<file path="config.mk">
export PLATFORM = asap7
export DESIGN_NAME = alarma_anunciador
export DESIGN_NICKNAME = d
export VERILOG_FILES = /design/src/rtl/alarma_anunciador.sv
export SDC_FILE = /design/constraint.sdc
export NUM_CORES = 1
export LEC_CHECK = 0
export BUFFER_PORTS_ARGS = -buffer_cell BUFx2_ASAP7_75t_R
export CORE_AREA = 1.5 1.5 6.8 7
export CORNER = BC
export DETAILED_ROUTE_END_ITERATION = 16
export DIE_AREA = 0 0 8.3 8.5
export HOLD_SLACK_MARGIN = 15.0
export PLACE_DENSITY = 0.74
export SLEW_MARGIN = 20
export SYNTH_ARGS = -nofsm -noshare
export SYNTH_HDL_FRONTEND = slang
export SYNTH_SLANG_ARGS = --single-unit
export TNS_END_PERCENT = 30
</file>
<file path="constraint.sdc">
# times in ps, capacitances in fF
create_clock -name clk -period 240 [get_ports clk]
set_clock_uncertainty 20 [all_clocks]
set_input_delay 24 -clock clk [delete_from_list [all_inputs] [get_ports clk]]
set_output_delay 24 -clock clk [all_outputs]
set_load 5 [all_outputs]
</file>
<file path="src/rtl/alarma_anunciador.sv">
// Alarm annunciator: debounces an alarm condition while armed, then blinks a siren
// until acknowledged, escalating to a steady siren if the operator does not respond.
module alarma_anunciador #(
    parameter int DEB_CYC   = 4,
    parameter int BLINK_DIV = 8,
    parameter int ESC_CYC   = 32
) (
    input  logic       clk,
    input  logic       rst_n,
    input  logic       arm,
    input  logic       alarm_in,
    input  logic       ack,
    output logic       siren,
    output logic       lamp,
    output logic       escalate,
    output logic [1:0] state
);

    typedef enum logic [1:0] {
        DISARMED = 2'b00,
        ARMED    = 2'b01,
        ALERT    = 2'b10,
        ESCAL    = 2'b11
    } stateT;

    // Each counter holds 0..LIMIT-1 and is compared against its terminal value, so it never wraps.
    localparam int DW = $clog2(DEB_CYC + 1);
    localparam int BW = $clog2(BLINK_DIV + 1);
    localparam int EW = $clog2(ESC_CYC + 1);

    localparam logic [DW-1:0] DEB_LAST   = DW'(DEB_CYC - 1);
    localparam logic [BW-1:0] BLINK_LAST = BW'(BLINK_DIV - 1);
    localparam logic [EW-1:0] ESC_LAST   = EW'(ESC_CYC - 1);

    stateT          curState;
    logic [DW-1:0]  debCnt;
    logic [BW-1:0]  blinkCnt;
    logic [EW-1:0]  escCnt;

    assign state = curState;

    always_ff @(posedge clk or negedge rst_n) begin
        if (!rst_n) begin
            curState <= DISARMED;
            debCnt   <= '0;
            blinkCnt <= '0;
            escCnt   <= '0;
            siren    <= 1'b0;
            lamp     <= 1'b0;
            escalate <= 1'b0;
        end else begin
            case (curState)
                DISARMED: begin
                    debCnt <= '0;
                    if (arm) curState <= ARMED;
                end

                ARMED: begin
                    if (!arm) begin
                        // Disarming outranks a trigger landing on the same edge.
                        curState <= DISARMED;
                        debCnt   <= '0;
                    end else if (alarm_in) begin
                        if (debCnt == DEB_LAST) begin
                            curState <= ALERT;
                            debCnt   <= '0;
                            blinkCnt <= '0;
                            escCnt   <= '0;
                            siren    <= 1'b1;
                            lamp     <= 1'b1;
                            escalate <= 1'b0;
                        end else begin
                            debCnt <= debCnt + DW'(1);
                        end
                    end else begin
                        debCnt <= '0;
                    end
                end

                ALERT: begin
                    if (ack) begin
                        curState <= ARMED;
                        debCnt   <= '0;
                        siren    <= 1'b0;
                        lamp     <= 1'b0;
                        escalate <= 1'b0;
                    end else if (escCnt == ESC_LAST) begin
                        curState <= ESCAL;
                        siren    <= 1'b1;
                        lamp     <= 1'b1;
                        escalate <= 1'b1;
                    end else begin
                        escCnt <= escCnt + EW'(1);
                        // Siren toggles every BLINK_DIV cycles, starting high on entry.
                        if (blinkCnt == BLINK_LAST) begin
                            blinkCnt <= '0;
                            siren    <= ~siren;
                        end else begin
                            blinkCnt <= blinkCnt + BW'(1);
                        end
                    end
                end

                ESCAL: begin
                    if (ack) begin
                        curState <= ARMED;
                        debCnt   <= '0;
                        siren    <= 1'b0;
                        lamp     <= 1'b0;
                        escalate <= 1'b0;
                    end
                end

                default: begin
                    curState <= DISARMED;
                    siren    <= 1'b0;
                    lamp     <= 1'b0;
                    escalate <= 1'b0;
                end
            endcase
        end
    end

endmodule

</file>
# ---- Yosys cells after proc, flatten, opt, wreduce, memory -nomap -nowiden
# Index checks and enable logic that the tools add are counted.
dict set report word_totals {
  input_bits 5
  reg_bits 18
  elab_cells 78
}
dict set report classes {
  bitwise_logic 1
  eq_ne 18
  muxes 41
  add_sub_neg 3
  reduce_logical 8
}
# operator count
set ops {}
lappend ops {{2-to-1 mux 6 bit} 5}
lappend ops {{2-to-1 mux 4 bit} 6}
lappend ops {{AND reduction 6 bit} 3}
lappend ops {{2-to-1 mux 2 bit} 7}
lappend ops {{!= test 2 bit (second input constant)} 7}
lappend ops {{2-to-1 mux 1 bit} 12}
lappend ops {{2-to-1 mux 3 bit} 4}
lappend ops {{one-hot mux 6 bit (2 select lines)} 1}
lappend ops {{!= test 3 bit (second input constant)} 3}
lappend ops {{one-hot mux 1 bit (3 select lines)} 3}
lappend ops {{one-hot mux 3 bit (3 select lines)} 1}
lappend ops {{one-hot mux 2 bit (4 select lines)} 1}
lappend ops {{one-hot mux 4 bit (2 select lines)} 1}
lappend ops {{adder 6 x 1 -> 6 bit (second input constant)} 1}
lappend ops {{equality test 6 x 5 -> 1 bit (second input constant)} 1}
lappend ops {{AND reduction 5 bit} 1}
lappend ops {{adder 4 x 1 -> 4 bit (second input constant)} 1}
lappend ops {{equality test 2 bit (second input constant)} 2}
lappend ops {{equality test 4 x 3 -> 1 bit (second input constant)} 1}
lappend ops {{!= test 4 bit (second input constant)} 1}
lappend ops {{adder 3 x 1 -> 3 bit (second input constant)} 1}
lappend ops {{equality test 3 x 2 -> 1 bit (second input constant)} 1}
lappend ops {{nonzero test 3 bit} 1}
lappend ops {{equality test 2 x 1 -> 1 bit (second input constant)} 1}
lappend ops {{5 further kinds} 5}

# ---- Longest topological paths before layout
# Gate-level depths: netlist (run 1).
dict set report logic_depth {
  ltp_word 5
  mapped_depth 6
  ltp_nobuf 5
}

# ---- Worst setup path before layout (run 1)
# No wires, ideal clock.
dict set report synth_path {
  path_kind {reg2reg}
  startpoint {register escCnt[2]}
  endpoint {register escCnt[1]}
  path_buffers 0
  path_slack_ps 26.0
  required_ps 205.1
  setup_ps 14.9
  path_stages_with_launch 6
  arrival_time_ps 179.2
  synth_period_minus_slack_ps 214.0
  path_cell_list {DFFASRHQNx1 OR4x2 OA31x2 OA22x2 OAI21x1 AO221x2}
}
dict set report synth_between {
  elab_chain_len 3
}
# element line
set synth_rtl {}
lappend synth_rtl {{start: declaration} 38} ;# logic [EW-1:0] escCnt;
lappend synth_rtl {{start signal: assignment} 93} ;# escCnt <= escCnt + EW'(1);
lappend synth_rtl {{equality test 6 x 5 -> 1 bit} 87} ;# end else if (escCnt == ESC_LAST) begin
lappend synth_rtl {{!= test 2 bit (no line)} --}
lappend synth_rtl {{AND reduction 6 bit (no line)} --}
# Every way passes these cells.
# A chain may end at the register's enable or synchronous reset.

# ---- Worst setup path in the final report (run 1)
dict set report layout_path {
  startpoint {register escCnt[0]}
  endpoint {register escCnt[1]}
}
dict set report layout_between {
  elab_chain_len 4
  word_cells_on_any_way 7
  cone_classes {add/sub: 1; eq/ne: 2; mux: 3; reduce/logical: 1}
}
# element line
set layout_rtl {}
lappend layout_rtl {{adder 6 x 1 -> 6 bit} 93}
lappend layout_rtl {{2-to-1 mux 6 bit} 87}
lappend layout_rtl {{2-to-1 mux 6 bit} 81} ;# if (ack) begin
lappend layout_rtl {{one-hot mux 6 bit (2 select lines)} 52} ;# case (curState)
# Parallel ways exist; a longest one is shown, timed or not. The select of a mux whose other input is x is not followed.

==> summary.txt, run 1 <==
Timing
  • Hold Fails Final Rpt: 0
  • Pins Over Slew Limit: 0
  • Slew @ Worst Pin: between 50 and 60 ps
  • RSZ-0062 raised after global routing: false
  • Max_slew headroom: 82.2%
  • FMAX: 4450 MHz
  • Setup TNS: 0 ps
  • Post-layout min period: 225 ps
  • Final Cycle Share: 93.6%
  • Setup violators final: 0

Place
  • # port buffers: 9
  • Placer Congestion: 0.510
  • DP HPWL: 192 um

Power
  • Power share of the sequential group: 51.1%
  • Leakage Power: 9.63 nW
  • Cell area power density: 10400 nW/um^2
  • Sw frac: 34.7%
  • Switching pwr: 0.0000681 W
  • Clk pwr share: approximately a quarter
  • Power share of the combinational group: 23.6%
  • Max VDD drop: 5.03 mV
  • Pint: 0.000128 W

Clock network
  • Root Driver: BUFx2
  • TritonCTS clock tree: done
  • H-Tree Depth: 1
  • Clock latency on the worst-skew pair: 32 ps
  • CTS sink cnt: 18
  • Clk pin slew, worst setup/hold paths: 21 ps
  • TritonCTS Buffers: 3
  • Post-CTS Resized: 0
  • Max clock buf depth: 2

Critical path
  • Worst Setup End Kind: register
  • Crit path cell chain: OR4x2 -> OA31x2 -> OA22x2 -> OAI21x1 -> AO221x2
  • Arrival @ worst endpoint: about 230 ps
  • Worst reg2reg path endpoint: escCnt[1]
  • Worst R2R Setup Slack: around 15 ps
  • Slowest-stage cell, CP: DFFASRHQNx1
  • WP data required: 242 ps
  • R2R depth: 5
  • Crit-path max FO: 10
  • CP peak stage delay: 54 ps
  • Critical path type: reg2reg
  • Worst Setup Start Kind: register
  • Reg2Reg Launch Point: escCnt[0]

GRT
  • Vias in the first global route: 1029
  • First-pass GRT wire length: 438 um
  • Grt total ovfl: 0
  • Largest net degree at the start of global routing: 19
  • GRT Total Usage: 4.83%

Logic synthesis
  • Post-synth top flop: DFFASRHQNx1
  • Sequential fraction of the synthesis area: ~45%
  • YS warnings: 1
  • Async S/R FF share, synth: 100%
  • Syn_area_per_cell: 0.140 sq um
  • FF+latch count, synth: 18
  • Synth cell types: 29
  • Post-synthesis cell area: 15.3 sq um
  • Post-Syn Instances: approximately 110

Finish
  • Final nets: 157
  • Layout area overhead: 23.2%
  • Fin util: 70.2%
  • Antenna cells: 0
  • Commonest non-fill, non-tap cell in the layout: BUFx2
  • Commonest non-fill, non-tap cells in the layout: 24 x BUFx2, 18 x DFFASRHQNx1, 18 x TIEHIx1, 15 x INVx1, 11 x AO21x1
  • Proportion of layout cells with a drive suffix above 1: 36.7%

Routing
  • Number of remaining DRC errors: 0
  • DRT Pass-1 Iters: 2
  • Total wire length: 260 um
  • Starting DRT DRC Count: 30
  • Vias: 1101
  • DR vias/cell: slightly below 6
  • Routed len/inst: 1.38 um
  • Detail Route Antenna Nets: 0

Floorplanning
  • Chip height: 8.50 um
  • Die width: between 8 and 9 um
  • Num ports: 10
  • Initial core utilization: a little under three fifths
  • DIE AREA: 70.6 sq um
  • Core Region: 26.9 sq um
  • Site row count: 19

Status
  • Status: finished, final reports clean

Hold path
  • Hold WC Path Type: in2reg
  • HP Start: ack
  • Hold Path Sink: lamp
  • Worst hold stages: 5

Flow run
  • Max cap viols: 0
cell families (layout without fill, tap and decap cells):
kind of cell    count (synthesis)  in the layout  synth area share (%)
compound gates                 38             38                  28.0
other cells                     1             18                 0.286
flops                          18             18                  44.6
simple gates                   33             33                  20.5
buf+inv                        19             43                  6.67
Yosys cell counts, types with 2 or more instances:
master	number	area share, %
AOI21x1	4	3.0
AND4x1	2	1.3
INVx1	15	4.3
OA21x2	9	6.0
OAI21x1	5	3.8
AND3x1	4	2.3
NOR2x1	3	1.7
AO21x1	11	6.3
OA31x2	2	2.9
AND2x2	7	4.0
AO32x1	3	2.3
DFFASRHQNx1	18	45
OR3x1	3	1.7
OR2x2	4	2.3
NAND2x1	5	2.9
worst max-delay path, delay by kind of cell (launching register included):
family | cells | cell delay [ps]
DFF | 1 | 54
and+or+nand+nor | 1 | 42
AOI/OAI and AO/OA | 4 | 95
power groups by stage:
stage	Sequential, W	Combinational [W]	Clock [W]
3_3_place_gp	0.000102	0.0000412	0
3_5_place_dp	0.000103	0.0000418	0
6_report	0.000100	0.0000464	0.0000496
5_1_grt	0.000101	0.0000482	0.0000548
4_1_cts	0.000100	0.0000461	0.0000507
2_1_floorplan	0.0000993	0.0000359	0
worst max path at each step:
| stage | from | endpoint | slack (ps) | cells after the start |
|---|---|---|---|---|
| 6_report | escCnt[0] | escCnt[1] | 15 | 5 |
| 5_1_grt | escCnt[0] | lamp | 10 | 6 |
| 4_1_cts | escCnt[0] | escCnt[1] | 18 | 5 |
| 3_5_place_dp | escCnt[0] | escCnt[1] | 19 | 5 |
| 3_3_place_gp | escCnt[0] | escCnt[1] | 22 | 5 |
| 2_1_floorplan | escCnt[2] | escCnt[1] | 26 | 5 |
metal layers:
| layer | GRT usage (%) | wire (um) | vias up |
|---|---|---|---|
| M3 | 10.2 | 130 | 65 |
| M1 | - | - | 441 |
| M2 | 10.4 | 97 | 586 |
| M6 | 0 | 0 | 0 |
| M5 | 1.65 | 12 | 0 |
| M4 | 1.23 | 19 | 9 |
| M7 | 0 | 0 | - |
through the flow:
stage	worst slack (ps)	instance area (sq um)	hold slack [ps]	total power (W)	instances
floorplan	26.0	16.1	-12.9	0.000135	126
CTS	17.7	18.9	16.5	0.000197	188
global placement	22.4	17.8	11.7	0.000144	173
global route	10.1	18.9	17.9	0.000204	188
detailed placement	19.4	17.8	12.2	0.000145	173
finish	15.4	18.9	17.3	0.000196	188
final cells by class:
cell class                      instances  area, sq um
Fill cell                             137         8.00
Multi-Input combinational cell         71         7.42
Sequential cell                        18         6.82
Timing Repair Buffer                   24         1.79
Tap cell                               38         1.11
Tie cell                               18        0.787
Inverter                               16        0.714
Clock buffer                            3        0.219
timing repair:
item,in CTS,in global routing
endpoints found under the hold margin,25,0
setup endpoints to repair,0,0
setup buffers,0,0
hold buffers,12,0
state kept, by name (all words and copies together), names as in the netlist:
register  cells
escCnt        6
blinkCnt      4
debCnt        3
state         2
escalate      1
lamp          1
siren         1
Power figures use the tool's default switching activity.
==> inputs of run 2 (changes only) <==
--- a/config.mk
+++ b/config.mk
@@ -11,5 +11,4 @@
 export DETAILED_ROUTE_END_ITERATION = 16
 export DIE_AREA = 0 0 8.3 8.5
-export HOLD_SLACK_MARGIN = 15.0
 export PLACE_DENSITY = 0.74
 export SLEW_MARGIN = 20
--- a/constraint.sdc
+++ b/constraint.sdc
@@ -4,3 +4,3 @@
 set_input_delay 24 -clock clk [delete_from_list [all_inputs] [get_ports clk]]
 set_output_delay 24 -clock clk [all_outputs]
-set_load 5 [all_outputs]
+set_load 2 [all_outputs]
==> run 2 against run 1 <==
  * Hold slack worse by 13 ps
  * Critical path type unchanged
  * Wire length is 1.5% lower
  * Sequential power about the same
  * Die area unchanged
  * Global-route usage down 0.093 points
  * Sequential cell count unchanged
==> summary.txt, run 2 (same netlist as run 1, synthesis figures left out) <==
Finish
  • Max reg flops: 6
  • Fin util: 68.9%
  • Layout area overhead: 20.9%
  • Finished Layout Cells: 183
  • Commonest non-fill, non-tap cell in the layout: BUFx2
  • Top reg by flops: escCnt
  • Top Registers: escCnt (6), blinkCnt (4), debCnt (3)
  • Final nets: ~150
  • Antenna cells: 0
  • Commonest non-fill, non-tap cells in the layout: 19 x BUFx2, 18 x DFFASRHQNx1, 18 x TIEHIx1, 15 x INVx1, 11 x AO21x1
  • Proportion of layout cells with a drive suffix above 1: 34.5%

Power
  • Power share of the combinational group: 22.3%
  • Power share of the sequential group: 51.9%
  • Max VDD drop: ~4.9 mV
  • Leakage Power: 9.36 nW
  • Clk pwr share: 25.7%
  • Switching pwr: 0.0000664 W
  • Pint: 0.000127 W
  • Cell area power density: 10400 nW/um^2
  • Sw frac: 34.3%

Clock network
  • TritonCTS clock tree: done
  • CTS sink cnt: 18
  • Clock latency on the worst-skew pair: 32 ps
  • Max clock buf depth: 2
  • Post-CTS Resized: 0
  • Clk pin slew, worst setup/hold paths: between 20 and 25 ps
  • TritonCTS Buffers: 3
  • Root Driver: BUFx2
  • H-Tree Depth: 1

Timing
  • Setup violators final: 0
  • Max_slew headroom: between 80 and 90%
  • FMAX: ~4500 MHz
  • RSZ-0062 raised after global routing: false
  • Slew @ Worst Pin: 55.3 ps
  • Pins Over Slew Limit: 0
  • Final Cycle Share: just over 90%
  • Final WS setup: 16.0 ps
  • Setup TNS: 0 ps
  • Post-layout min period: 224 ps
  • Hold Fails Final Rpt: 0

Routing
  • Number of remaining DRC errors: 0
  • DRT Pass-1 Iters: 2
  • DR vias/cell: 5.87
  • Total wire length: approximately 260 um
  • Detail Route Antenna Nets: 0
  • Vias: 1074
  • Starting DRT DRC Count: 32
  • Routed len/inst: 1.40 um

Hold path
  • Hold WC Path Type: in2reg
  • Worst hold stages: 4

Floorplanning
  • Num ports: 10
  • Core Region: 26.9 sq um
  • Chip height: ~8.5 um
  • Die width: 8.30 um
  • Site row count: 19
  • Initial core utilization: 57.0%
  • DIE AREA: slightly above 70 sq um

Critical path
  • Arrival @ worst endpoint: 225 ps
  • Worst Setup Start Kind: register
  • WP data required: 242 ps
  • R2R depth: 5
  • Worst Setup End Kind: register
  • Crit-path max FO: 10
  • Critical path type: reg2reg

GRT
  • Largest net degree at the start of global routing: 19
  • Vias in the first global route: 977
  • First-pass GRT wire length: 428 um
  • Grt total ovfl: 0
  • GRT Total Usage: 4.74%

Place
  • Pre-CTS setup slack: 19.4 ps
  • DP HPWL: 192 um
  • # port buffers: 9
  • Placed cell count: 173
  • Placer Congestion: 0.510

Flow run
  • Max cap viols: 0

Status
  • Status: finished, final reports clean
## run 2: changes by cell type in the layout (fill, tap and decap cells not counted), sizes merged
cell | before | now
BUF | 27 | 22
## run 2: layout make-up
cell class | instances | area, sq um
Sequential cell | 18 | 6.82
Inverter | 16 | 0.714
Tie cell | 18 | 0.787
Tap cell | 38 | 1.11
Fill cell | 142 | 8.37
Timing Repair Buffer | 19 | 1.43
Clock buffer | 3 | 0.219
Multi-Input combinational cell | 71 | 7.42
## run 2: power groups by stage
stage          Clock [W]  Combinational, W  Sequential, W
5_1_grt        0.0000551         0.0000450       0.000101
4_1_cts        0.0000507         0.0000430       0.000100
3_5_place_dp           0         0.0000404       0.000103
6_report       0.0000498         0.0000432       0.000100
2_1_floorplan          0         0.0000345      0.0000993
3_3_place_gp           0         0.0000398       0.000102
## run 2: final timing paths
kind	startpoint	to	slack [ps]
setup / recovery	escCnt[0]	escCnt[1]	16
min in group asynchronous	rst_n	blinkCnt[0]	9
max in group asynchronous	rst_n	escalate	178
hold reg to reg	escalate	escalate	20
setup reg to reg	escCnt[0]	escCnt[1]	16
hold / removal	ack	lamp	4
## run 2: what timing repair did
item                      4_1_cts  5_1_grt
hold buffers                    7        0
hold endpoints to repair       23        0
setup buffers                   0        0
## run 2: critical path, stage by stage (launching register included)
cell and delay [ps]:
DFFASRHQNx1 54, OR4x2 42, OA31x2 26, OA22x2 22
OAI21x1 16, AO221x2 31
## run 2: stage by stage
stage                     cell area [sq um]  total power, W  hold slack, ps
after global routing                   18.5        0.000201            4.40
after detailed placement               17.8        0.000143            12.2
final                                  18.5        0.000193            4.26
after CTS                              18.5        0.000194            3.34
after global placement                 17.8        0.000142            11.7
after floorplan                        16.1        0.000134           -12.9
## run 2: routing by layer
| metal | track usage (%) | up-vias | routed length (um) |
|---|---|---|---|
| M2 | 10.3 | 579 | 99 |
| M5 | 1.53 | 0 | 11 |
| M3 | 9.92 | 55 | 130 |
| M7 | 0 | - | 0 |
| M4 | 1.23 | 9 | 14 |
| M1 | - | 431 | - |
| M6 | 0 | 0 | 0 |
==> inputs of run 3 (changes only) <==
Settings changed: CORE_AREA 1.5 1.5 6.8 7 to 1.5 1.5 7.2 7.4, DIE_AREA 0 0 8.3 8.5 to 0 0 8.7 8.9, PLACE_DENSITY 0.74 to 0.65.
==> run 3 against run 2 <==
  * Critical path depth unchanged
  * Hold slack worse by 1.1 ps
  * Power up 0.37%
  * Via count up 1.8%
  * Sequential cell count unchanged
  * Clock power up 1%
  * Clock-buffer cell count unchanged
  * Core utilization down 11 points
  * Sequential power about the same
  * Register-to-register slack about the same
  * Final cell count up 2.2%
  * Sequential share of layout area down 0.23 points
==> summary.txt, run 3 (same netlist as run 1, synthesis figures left out) <==
Status
  • Status: finished, final reports clean

Critical path
  • Worst Setup Start Kind: register
  • Arrival @ worst endpoint: ~230 ps
  • Worst Path Buf+Inv: 0
  • Slowest-stage cell, CP: DFFASRHQNx1
  • Crit path cell chain: OR4x2 -> OA31x2 -> OA22x2 -> OAI21x1 -> AO221x2
  • Worst Setup End Kind: register
  • Crit-path max FO: 10
  • CP peak stage delay: 53 ps
  • R2R depth: 5
  • WP data required: around 240 ps
  • Critical path type: reg2reg
  • Cell family with most CP delay: compound AO/OA/AOI/OAI gates
  • Worst R2R Setup Slack: 17 ps
  • Instance count on the critical path: 5

GRT
  • Vias in the first global route: 1000
  • GRT Max-Usage Layer: M2
  • GRT Total Usage: around 4.4%
  • First-pass GRT wire length: 445 um
  • M2 usage: under 10%
  • M4 GRT Util: 1.25%
  • Largest net degree at the start of global routing: 19
  • M3 usage: between 8 and 9%
  • Grt total ovfl: 0

Clock network
  • TritonCTS clock tree: done
  • TritonCTS Buffers: 3
  • Post-CTS Resized: 0
  • Max clock buf depth: 2
  • Root Driver: BUFx2
  • H-Tree Depth: 1
  • Clk pin slew, worst setup/hold paths: 22 ps
  • CTS sink cnt: 18
  • Clock latency on the worst-skew pair: approximately 33 ps

Timing
  • Post-layout min period: 223 ps
  • Max_slew headroom: roughly 82%
  • RSZ-0062 raised after global routing: false
  • FMAX: about 4500 MHz
  • Pins Over Slew Limit: 0
  • Final Cycle Share: between 90 and 100%
  • Final WS setup: 16.7 ps
  • Hold Fails Final Rpt: 0
  • Slew @ Worst Pin: 57.5 ps
  • Setup TNS: 0 ps
  • Setup violators final: 0

Finish
  • Commonest non-fill, non-tap cell in the layout: BUFx2
  • Max reg flops: 6
  • Proportion of layout cells with a drive suffix above 1: 34.5%
  • Top reg by flops: escCnt
  • Antenna cells: 0
  • Post-Layout Inst Area: 18.6 sq um
  • Commonest non-fill, non-tap cells in the layout: 19 x BUFx2, 18 x DFFASRHQNx1, 18 x TIEHIx1, 15 x INVx1, 11 x AO21x1
  • Layout area overhead: 21.6%
  • Top Registers: escCnt (6), blinkCnt (4), debCnt (3)
  • Final nets: approximately 150

Floorplanning
  • Chip height: between 8 and 9 um
  • Initial core utilization: 47.6%
  • Die width: 8.70 um
  • DIE AREA: 77.4 sq um
  • Site row count: 21
  • Num ports: 10
  • Core Region: 32.1 sq um

Routing
  • Starting DRT DRC Count: 38
  • Vias: around 1100
  • Routed len/inst: 1.43 um
  • Total wire length: 267 um
  • DR vias/cell: 5.84
  • Detail Route Antenna Nets: 0
  • Number of remaining DRC errors: 0
  • DRT Pass-1 Iters: 2

Hold path
  • Worst hold stages: 4
  • Hold WC Path Type: in2reg

Place
  • Placed Area: about 18 sq um
  • Pre-CTS setup slack: 20.7 ps
  • DP HPWL: 201 um
  • # port buffers: 9
  • Placer Congestion: around 0.49

Power
  • Max VDD drop: around 4.8 mV
  • Cell area power density: approximately 10000 nW/um^2
  • Leakage Power: 9.36 nW

Flow run
  • Max cap viols: 0
## run 3: cell counts in the layout (fill, tap and decap cells not counted)
No cell type changed its count.
## run 3: final timing paths
check                               start   endpoint
worst max-delay path            escCnt[0]  escCnt[1]
worst max register to register  escCnt[0]  escCnt[1]
worst min register to register   escalate   escalate
worst min-delay path                  ack       lamp
max in group asynchronous           rst_n  debCnt[0]
min in group asynchronous           rst_n       lamp
## run 3: area by class of cell
| cell class | count | area, sq um |
|---|---|---|
| fill | 200 | 13.5 |
| timing repair buffer | 19 | 1.43 |
| clock buffer | 3 | 0.219 |
| tie | 18 | 0.787 |
| inverter | 16 | 0.714 |
| tap | 42 | 1.22 |
| multi-input combinational | 71 | 7.42 |
| sequential | 18 | 6.82 |
## run 3: power breakdown
part | internal [W] | total [W] | switching [W]
Combinational | 0.0000222 | 0.0000433 | 0.0000211
Sequential | 0.0000877 | 0.000100 | 0.0000127
Clock | 0.0000171 | 0.0000504 | 0.0000333
## run 3: what timing repair did
item	CTS	global route
setup buffers	0	0
endpoints found under the hold margin	23	0
hold buffers	7	0
## run 3: per-stage QoR
step | hold slack [ps] | util, % | power, W | cells
floorplan | -12.9 | - | 0.000134 | 126
global placement | 12.1 | 55.6 | 0.000143 | 177
detailed placement | 12.3 | 55.6 | 0.000143 | 177
CTS | 2.75 | 57.9 | 0.000196 | 187
global route | 2.67 | 57.9 | 0.000203 | 187
finish | 3.20 | 57.9 | 0.000194 | 187
## run 3: worst register-to-register path, stage delays in order (launching register included)
cell         delay, ps
DFFASRHQNx1         53
OR4x2               42
OA31x2              27
OA22x2              23
OAI21x1             16
AO221x2             32
## run 3: layer usage
layer  vias up  wire length, um
M1         431                -
M2         587              103
M3          64              133
M4          11               22
M5           0                9
M6           0                0
M7           -                0
